### src/rtl/issue_scoreboard.sv
// issue_scoreboard
//   In-order issue stage for the MIPS32 core. It accepts one decoded
//   instruction per cycle and tracks pending register writes in a 32-entry
//   busy scoreboard. It stalls on RAW/WAW hazards and serializes
//   control-flow instructions until they resolve. The issued instruction
//   is held in a one-entry output register.
// Ports:
//   clk, rst                 clock, async active-high reset
//   in_valid/in_ready        decoder handshake (in_ready combinational)
//   in_rs/in_rt (+_valid)    source registers actually read
//   in_dst/in_dst_valid      destination register write
//   in_serialize             control-flow / syscall instruction
//   in_payload               opaque instruction payload
//   out_valid/out_ready      execute handshake, out_payload issued payload
//   wb_valid/wb_reg          writeback completion, clears busy bit
//   resolve_valid            serialized instruction resolved (pulse)
//   flush                    drop output register, return to RUN
//   busy_mask                scoreboard, bit i = write to reg i pending
//   state                    FSM state RUN=0 DRAIN=1 WAIT=2
module issue_scoreboard #(
  parameter int DATA_W = 64
) (
  input  logic              clk,
  input  logic              rst,
  input  logic              in_valid,
  output logic              in_ready,
  input  logic [4:0]        in_rs,
  input  logic [4:0]        in_rt,
  input  logic              in_rs_valid,
  input  logic              in_rt_valid,
  input  logic [4:0]        in_dst,
  input  logic              in_dst_valid,
  input  logic              in_serialize,
  input  logic [DATA_W-1:0] in_payload,
  output logic              out_valid,
  input  logic              out_ready,
  output logic [DATA_W-1:0] out_payload,
  input  logic              wb_valid,
  input  logic [4:0]        wb_reg,
  input  logic              resolve_valid,
  input  logic              flush,
  output logic [31:0]       busy_mask,
  output logic [1:0]        state
);

  typedef enum logic [1:0] {
    RUN   = 2'd0,
    DRAIN = 2'd1,
    WAIT  = 2'd2
  } state_t;

  state_t              r_state;
  state_t              w_state_nxt;
  logic [31:0]         r_busy;
  logic                r_out_valid;
  logic [DATA_W-1:0]   r_out_payload;

  logic [31:0]         w_wb_clr;
  logic [31:0]         w_eff_busy;
  logic [31:0]         w_set;
  logic                w_hazard;
  logic                w_slot_free;
  logic                w_accept;

  // A same-cycle writeback already counts as complete for hazard purposes.
  assign w_wb_clr    = wb_valid ? (32'd1 << wb_reg) : 32'd0;
  assign w_eff_busy  = r_busy & ~w_wb_clr;
  assign w_hazard    = (in_rs_valid  & w_eff_busy[in_rs]) |
                       (in_rt_valid  & w_eff_busy[in_rt]) |
                       (in_dst_valid & w_eff_busy[in_dst]);
  assign w_slot_free = ~r_out_valid | out_ready;

  // Serialized instructions wait for the whole scoreboard to drain, so any
  // outstanding write (not just their own operands) holds them off.
  always_comb begin
    in_ready = 1'b0;
    if (in_serialize)
      in_ready = ((r_state == RUN) | (r_state == DRAIN)) & w_slot_free &
                 (w_eff_busy == 32'd0) & ~flush;
    else
      in_ready = (r_state == RUN) & w_slot_free & ~w_hazard & ~flush;
  end

  assign w_accept = in_valid & in_ready;
  assign w_set    = (w_accept & in_dst_valid) ? (32'd1 << in_dst) : 32'd0;

  // Scoreboard: clear then set so a new writer of the retiring register wins;
  // bit 0 is forced low since r0 is hardwired zero.
  always_ff @(posedge clk or posedge rst) begin
    if (rst)
      r_busy <= 32'd0;
    else
      r_busy <= ((r_busy & ~w_wb_clr) | w_set) & 32'hFFFF_FFFE;
  end

  // Output register: flush wins, then a new issue, then drain to execute.
  always_ff @(posedge clk or posedge rst) begin
    if (rst) begin
      r_out_valid   <= 1'b0;
      r_out_payload <= '0;
    end else if (flush) begin
      r_out_valid   <= 1'b0;
    end else if (w_accept) begin
      r_out_valid   <= 1'b1;
      r_out_payload <= in_payload;
    end else if (r_out_valid & out_ready) begin
      r_out_valid   <= 1'b0;
    end
  end

  always_ff @(posedge clk or posedge rst) begin
    if (rst)
      r_state <= RUN;
    else
      r_state <= w_state_nxt;
  end

  always_comb begin
    w_state_nxt = r_state;
    case (r_state)
      RUN: begin
        if (w_accept & in_serialize)
          w_state_nxt = WAIT;
        else if (in_valid & in_serialize & ~in_ready)
          w_state_nxt = DRAIN;
      end
      DRAIN: begin
        if (w_accept)
          w_state_nxt = WAIT;
      end
      WAIT: begin
        if (resolve_valid)
          w_state_nxt = RUN;
      end
      default: w_state_nxt = RUN;
    endcase
    if (flush)
      w_state_nxt = RUN;
  end

  assign out_valid   = r_out_valid;
  assign out_payload = r_out_payload;
  assign busy_mask   = r_busy;
  assign state       = r_state;

endmodule
### config.mk
export PLATFORM = ihp-sg13g2
export DESIGN_NAME = issue_scoreboard
export DESIGN_NICKNAME = d
export VERILOG_FILES = /design/src/rtl/issue_scoreboard.sv
export SDC_FILE = /design/constraint.sdc
export NUM_CORES = 1
export LEC_CHECK = 0
export BUFFER_PORTS_ARGS = -buffer_cell sg13g2_buf_4
export CORE_UTILIZATION = 38
export DETAILED_ROUTE_END_ITERATION = 6
export PLACE_DENSITY = 0.63
export SLEW_MARGIN = 40
export SYNTH_ARGS = -nofsm -noshare
export SYNTH_HDL_FRONTEND = slang
export SYNTH_SLANG_ARGS = --single-unit
export TNS_END_PERCENT = 5
### constraint.sdc
create_clock -name clk -period 2.48 [get_ports clk]
set_input_delay 0.496 -clock clk [delete_from_list [all_inputs] [get_ports clk]]
set_output_delay 0.496 -clock clk [all_outputs]
set_load 0.02 [all_outputs]
==> flow_metrics.py, run 1 <==
metrics = {
    "critical_path": {
        "crit_arrival_ns": 2.01,
        "crit_slowest_cell": "or4_1",
        "criticalPathCategory": "in -> out",
        "required_ns": 1.98,
        "crit_family": "simple AND/OR/NAND/NOR gates",
        "critPathMaxFanout": 7,
        "critPathBufInv": 6,
        "max_stage_delay_ns": 0.26,
        "crit_path_start_kind": "input port",
        "path_cells": "buf_16 -> nor2b_2 -> buf_8 -> buf_1 -> nand3_1 -> buf_1 -> a21oi_1 -> a22oi_1 -> a221oi_1 -> nor4_2 -> or4_1 -> inv_2 -> buf_8",
        "endpoint_kind": "output port",
    },
    "clock_network": {
        "htree_levels": 4,
        "clock_latency_ns": 0.29,
        "ctsHoldBuffers": 0,
        "path_clk_slew_ns": 0.03,
        "cts_root_buf": "buf_8",
        "cts_tree": "done",
        "cts_buffers": 17,
        "clk_path_buf_depth": 2,
        "cts_sinks": 98,
    },
    "power": {
        "intPower_w": 0.00468,
        "leakage_nw": 854,
        "power_density_nw_per_um2": 404,
        "p_sw_w": 0.00144,
        "switching_share": 0.235,
        "clockPowerShare": 0.238,
        "comb_power_share": 0.270,
        "seqPwrFrac": 0.492,
        "ir_drop_mv": 5.96,
    },
    "grt": {
        "grt_pass1_vias": 6188,
        "antenna_found_initial": 0,
        "grt_max_degree": 17,
        "track_usage": 0.103,
        "gr-total-overflow": 0,
        "grt_pass1_wl_mm": 46.6,
    },
    "timing": {
        "fmax_ghz": 0.398,
        "finalHoldViolCount": 0,
        "finalCritPeriodShare": 1.01,
        "min_period_ns": 2.51,
        "fin_tns_setup_ns": -0.0294,
        "worst_pin_slew_ns": 0.554,
        "drv_fanout": 1,
        "setup_violations": 1,
        "finalWorstSetupSlack_ns": -0.0294,
        "report.final.slew_viol_count": 0,
        "relSlewSlack": 0.779,
        "timing.hold.ws_ns": 0.318,
        "grt_setup_unrepaired": "yes",
        "finClkSkew_ns": 0.00673,
    },
    "finish": {
        "drive_above_1_share": 0.265,
        "synthToLayoutAreaGrowth_pct": 45.8,
        "finalInstanceArea_um2": 15200,
        "final_common_cell": "buf_4",
        "fillCellCount": 1452,
        "layout.cells.non_filler": 977,
        "layout_common_cells": "buf_4 (193), buf_1 (141), dfrbpq_1 (98)",
        "antenna_cells": 0,
        "nNetsFinal": 1060,
    },
    "synth": {
        "synth_fp_nets": 726,
        "ys_ff_latch": 98,
        "synth_area_um2": 10400,
        "yosysWarnings": 1,
        "ys_seq_area_frac": 0.461,
        "synthCells": 631,
        "ys_types": 33,
        "syn_avg_cell_area_um2": 16.5,
    },
    "placed_design": {
        "place_area_um2": 13900,
        "hpwlAfterDp_mm": 26.1,
        "gp_congestion": 0.567,
        "io_buffer_count": 193,
        "place_inst": 914,
    },
    "die": {
        "start_util": 0.388,
        "rows": 43,
        "die_area_um2": 40200,
        "ios": 195,
        "fp.dieH_um": 200,
        "dieWidth_um": 200,
        "core_um2": 26800,
        "taps": 0,
    },
    "run_status": {
        "status": "complete, but fails checks",
        "violations": "max-fanout violations, negative setup slack",
    },
    "routing": {
        "wl_per_cell_um": 32.6,
        "via_count": 6315,
        "dr.pass1.iters": 5,
        "drc_errors": 0,
        "postRouteWirelength_mm": 31.9,
        "viasPerCell": 6.46,
        "final_antenna_net_count": 0,
        "drtIter0Drc": 673,
    },
    "worst_hold_path": {
        "hold_class": "reg -> reg",
    },
    "flow_run": {
        "maxCapViolCount": 0,
    },
}
state kept, by name (all words and copies together) (netlist names):
signal,flops
state,2
busy_mask,31
out_valid,1
out_payload,64
kinds of logic (layout without fill, tap and decap cells):
family / count (synthesis) / count (layout) / synth area share
AOI/OAI and AO/OA: 100 / 100 / 0.0953
xor gates and xnor gates: 4 / 4 / 0.00558
buffers and inverters: 77 / 423 / 0.0673
DFF: 98 / 98 / 0.461
muxes: 74 / 74 / 0.133
other: 1 / 1 / 0.000698
and+or+nand+nor: 277 / 277 / 0.237
power by group through the flow:
stage | registers, W | logic [W] | clock network, W
after CTS | 0.00302 | 0.00165 | 0.00149
after floorplan | 0.00326 | 0.000484 | 0
after global placement | 0.00303 | 0.00162 | 0
after global routing | 0.00306 | 0.00175 | 0.00154
final | 0.00301 | 0.00165 | 0.00146
after detailed placement | 0.00304 | 0.00163 | 0
through the flow:
stage / setup WS (ns) / power (W) / utilization
floorplan: 0.0878 / 0.00374 / -
global placement: -0.141 / 0.00465 / 0.519
detailed placement: -0.134 / 0.00467 / 0.519
CTS: -0.0154 / 0.00616 / 0.557
global route: -0.145 / 0.00634 / 0.565
finish: -0.0294 / 0.00613 / 0.565
layout make-up:
type	count	area, µm²	share of cell area
clock buffers	17	749	0.0494
tie cells	1	7.26	0.000479
repair buffers	369	4460	0.294
multi-input cells	455	4940	0.326
inverters	23	127	0.00837
flip-flops and latches	98	4800	0.317
clock inverters	14	76.2	0.00502
timing repair:
action / 4_1_cts / 5_1_grt
setup buffers: 15 / 20
gates resized for setup: 11 / 15
endpoints found under the setup margin: 1 / 1
pin swaps: 13 / 26
routing by layer:
metal	wire length, µm	vias to the layer above	track usage
Metal5	180	-	0
Metal2	15800	2937	0.258
Metal3	13600	348	0.161
Metal1	-	3010	-
Metal4	2310	20	0.00477
synth_stat cells:
library cell   n  area (µm²)
dfrbpq_1      98        4800
nand2_1       80         581
mux2_1        72        1310
nand3_1       62         562
o21ai_1       44         399
nand4_1       35         381
a22oi_1       33         358
buf_1         27         196
nor2_1        24         174
inv_1         23         125
a21oi_1       18         163
and2_1        17         154
nor3_1        15         136
buf_2         14         127
nor2b_1       11        99.8
nand2b_1      10        90.7
and3_1         8         102
buf_8          7         165
buf_4          6        87.1
nor4_1         5        54.4
a221oi_1       4        58.1
xnor2_1        3        43.5
mux4_1         2        76.2
nor2_2         2        21.8
nor2b_2        2        25.4
or2_1          2        18.1
a21o_1         1        12.7
and4_1         1        14.5
nor4_2         1        21.8
or3_1          1        12.7
or4_1          1        14.5
tielo          1        7.26
xor2_1         1        14.5
worst reg2reg max path, stage delays in order (launching register included):
cell,delay [ns]
dfrbpq_1,0.26
nand2b_1,0.08
nand4_1,0.12
o21ai_1,0.15
nand4_1,0.19
nor4_2,0.12
a221oi_1,0.07
or4_1,0.26
buf_1,0.18
buf_1,0.18
o21ai_1,0.13
final timing paths:
| path | start | end | slack (ns) | depth (start not counted) |
|---|---|---|---|---|
| min in group asynchronous | rst | out_payload[59]$_DFFE_PP0P_ | 0.58 | 2 |
| min reg2reg | out_payload[35]$_DFFE_PP0P_ | out_payload[35]$_DFFE_PP0P_ | 0.32 | 1 |
| min | out_payload[35]$_DFFE_PP0P_ | out_payload[35]$_DFFE_PP0P_ | 0.32 | 1 |
| max in group asynchronous | rst | out_payload[13]$_DFFE_PP0P_ | 1.27 | 5 |
| max reg2reg | busy_mask[15]$_DFF_PP0_ | busy_mask[20]$_DFF_PP0_ | 0.60 | 10 |
| max | wb_valid | in_ready | -0.03 | 13 |
No activity file was read; power rests on OpenSTA's default activity.
==> inputs of run 2 (changes only) <==
--- a/config.mk
+++ b/config.mk
@@ -7,8 +7,10 @@
 export LEC_CHECK = 0
 export BUFFER_PORTS_ARGS = -buffer_cell sg13g2_buf_4
 export CORE_UTILIZATION = 38
+export CTS_BUF_LIST = sg13g2_buf_16
 export DETAILED_ROUTE_END_ITERATION = 6
 export PLACE_DENSITY = 0.63
+export REMOVE_ABC_BUFFERS = 1
 export SLEW_MARGIN = 40
 export SYNTH_ARGS = -nofsm -noshare
 export SYNTH_HDL_FRONTEND = slang
==> run 2 against run 1 <==
Net effect:
- the run still ends with max-fanout violations, negative setup slack unresolved
- fmax is 1.1% higher
- count of clock-buffer cells in the layout stayed put
- register-to-register slack worse by 0.07 ns
- utilization is 0.56 points lower
- non-clock buffer count is 32 lower
- sequential power hardly changed
- sequential share of layout area is 0.32 points higher
- largest cell class unchanged
==> flow_metrics.py, run 2 (synthesized netlist as in run 1, its figures left out) <==
metrics = {
    "run_status": {
        "status": "complete, but fails checks",
        "violations": "max-fanout violations, negative setup slack",
    },
    "finish": {
        "final_common_cell": "buf_4",
        "fin_util": 0.559,
        "antenna_cells": 0,
        "drive_above_1_share": 0.272,
        "synthToLayoutAreaGrowth_pct": 44.3,
        "nNetsFinal": 1028,
        "layout_common_cells": "buf_4 (190), buf_1 (111), dfrbpq_1 (98)",
        "largest_register_ffs": 64,
    },
    "die": {
        "dieWidth_um": 200,
        "ios": 195,
        "core_um2": 26800,
        "start_util": 0.388,
        "die_area_um2": 40200,
        "fp.dieH_um": 200,
        "rows": 43,
        "taps": 0,
    },
    "timing": {
        "finClkSkew_ns": 0.0180,
        "drv_fanout": 1,
        "grt_setup_unrepaired": "yes",
        "worst_pin_slew_ns": 0.569,
        "finalHoldViolCount": 0,
        "min_period_ns": 2.48,
        "finalWorstSetupSlack_ns": -0.00222,
        "setup_violations": 1,
        "finalCritPeriodShare": 1.00,
        "report.final.slew_viol_count": 0,
        "fin_tns_setup_ns": -0.00222,
        "relSlewSlack": 0.773,
        "fmax_ghz": 0.403,
    },
    "worst_hold_path": {
        "min-delay-start": "out_payload[8]$_DFFE_PP0P_",
        "hold_class": "reg -> reg",
    },
    "clock_network": {
        "clk_path_buf_depth": 2,
        "cts_root_buf": "buf_16",
        "htree_levels": 4,
        "clock_latency_ns": 0.22,
        "cts_tree": "done",
        "ctsHoldBuffers": 0,
        "path_clk_slew_ns": 0.02,
        "cts_buffers": 17,
        "cts_sinks": 98,
    },
    "critical_path": {
        "r2r_start": "busy_mask[31]$_DFF_PP0_",
        "crit_path_start_kind": "input port",
        "critPathBufInv": 5,
        "crit_slowest_cell": "or4_1",
        "crit_family": "simple AND/OR/NAND/NOR gates",
        "criticalPathCategory": "in -> out",
        "endpoint_kind": "output port",
        "critPathMaxFanout": 4,
        "max_stage_delay_ns": 0.25,
        "path_cells": "buf_16 -> nor2b_2 -> buf_2 -> nand4_1 -> buf_1 -> a22oi_1 -> nand4_1 -> nor4_2 -> a221oi_1 -> or4_1 -> inv_2 -> buf_8",
        "cp-startpoint": "wb_valid",
        "required_ns": 1.98,
        "crit_arrival_ns": 1.99,
        "cpMostUsedCell": "nand4_1",
    },
    "routing": {
        "final_antenna_net_count": 0,
        "postRouteWirelength_mm": 31.5,
        "via_count": 6119,
        "wl_per_cell_um": 33.3,
        "drtIter0Drc": 454,
        "drc_errors": 0,
        "dr.pass1.iters": 5,
        "viasPerCell": 6.48,
    },
    "grt": {
        "grt_pass1_wl_mm": 46.5,
        "gr-total-overflow": 0,
        "antenna_found_initial": 0,
        "track_usage": 0.103,
        "grt_pass1_vias": 6268,
        "grt_max_degree": 17,
    },
    "flow_run": {
        "maxCapViolCount": 0,
    },
    "power": {
        "comb_power_share": 0.268,
        "switching_share": 0.235,
        "intPower_w": 0.00471,
        "ir_drop_mv": 7.13,
        "power_density_nw_per_um2": 410,
        "p_sw_w": 0.00145,
        "total_power_w": 0.00616,
        "clockPowerShare": 0.240,
        "leakage_nw": 861,
        "seqPwrFrac": 0.492,
    },
    "placed_design": {
        "hpwlAfterDp_mm": 25.9,
        "gp_congestion": 0.606,
        "io_buffer_count": 193,
    },
}
## run 2: per-stage QoR
stage | cell area [µm²] | instances | hold WS [ns] | worst slack (ns)
2_1_floorplan | 9830 | 577 | 0.350 | -1.60
6_report | 15000 | 945 | 0.318 | -0.00222
3_3_place_gp | 13800 | 889 | 0.311 | -0.0643
3_5_place_dp | 13800 | 889 | 0.312 | -0.0602
4_1_cts | 14800 | 930 | 0.321 | -0.00997
5_1_grt | 15000 | 945 | 0.331 | -0.0736
## run 2: layer usage
layer   routed length (µm)  global-route usage
Metal3               15300               0.178
Metal5                  48                   0
Metal4                2480             0.00799
Metal2               13600               0.234
## run 2: final cells by class
| cell class | count | area [µm²] |
|---|---|---|
| inverter | 23 | 127 |
| multi-input combinational | 455 | 4940 |
| timing repair buffer | 337 | 4290 |
| clock inverter | 14 | 76.2 |
| sequential | 98 | 4800 |
| tie | 1 | 7.26 |
| fill | 1460 | 11800 |
| clock buffer | 17 | 771 |
## run 2: final timing paths
kind                       slack (ns)  depth (start not counted)                          end
setup / recovery               -0.002                         12                     in_ready
hold / removal                   0.32                          1   out_payload[8]$_DFFE_PP0P_
setup reg to reg                 0.53                         10       busy_mask[7]$_DFF_PP0_
hold reg to reg                  0.32                          1   out_payload[8]$_DFFE_PP0P_
max in group asynchronous        1.19                          5         state[1]$_DFFE_PP0P_
min in group asynchronous        0.66                          2  out_payload[28]$_DFFE_PP0P_
## run 2: timing repair
action                     4_1_cts  5_1_grt
gates resized for setup         13       14
setup endpoints to repair        1        2
pin swaps                       14       14
setup buffers                   10       15
## run 2: power by group through the flow
stage | Combinational, W | Sequential, W | Clock, W
2_1_floorplan | 0.000465 | 0.00325 | 0
3_3_place_gp | 0.00162 | 0.00304 | 0
3_5_place_dp | 0.00164 | 0.00304 | 0
4_1_cts | 0.00165 | 0.00304 | 0.00151
5_1_grt | 0.00175 | 0.00308 | 0.00157
6_report | 0.00165 | 0.00303 | 0.00148
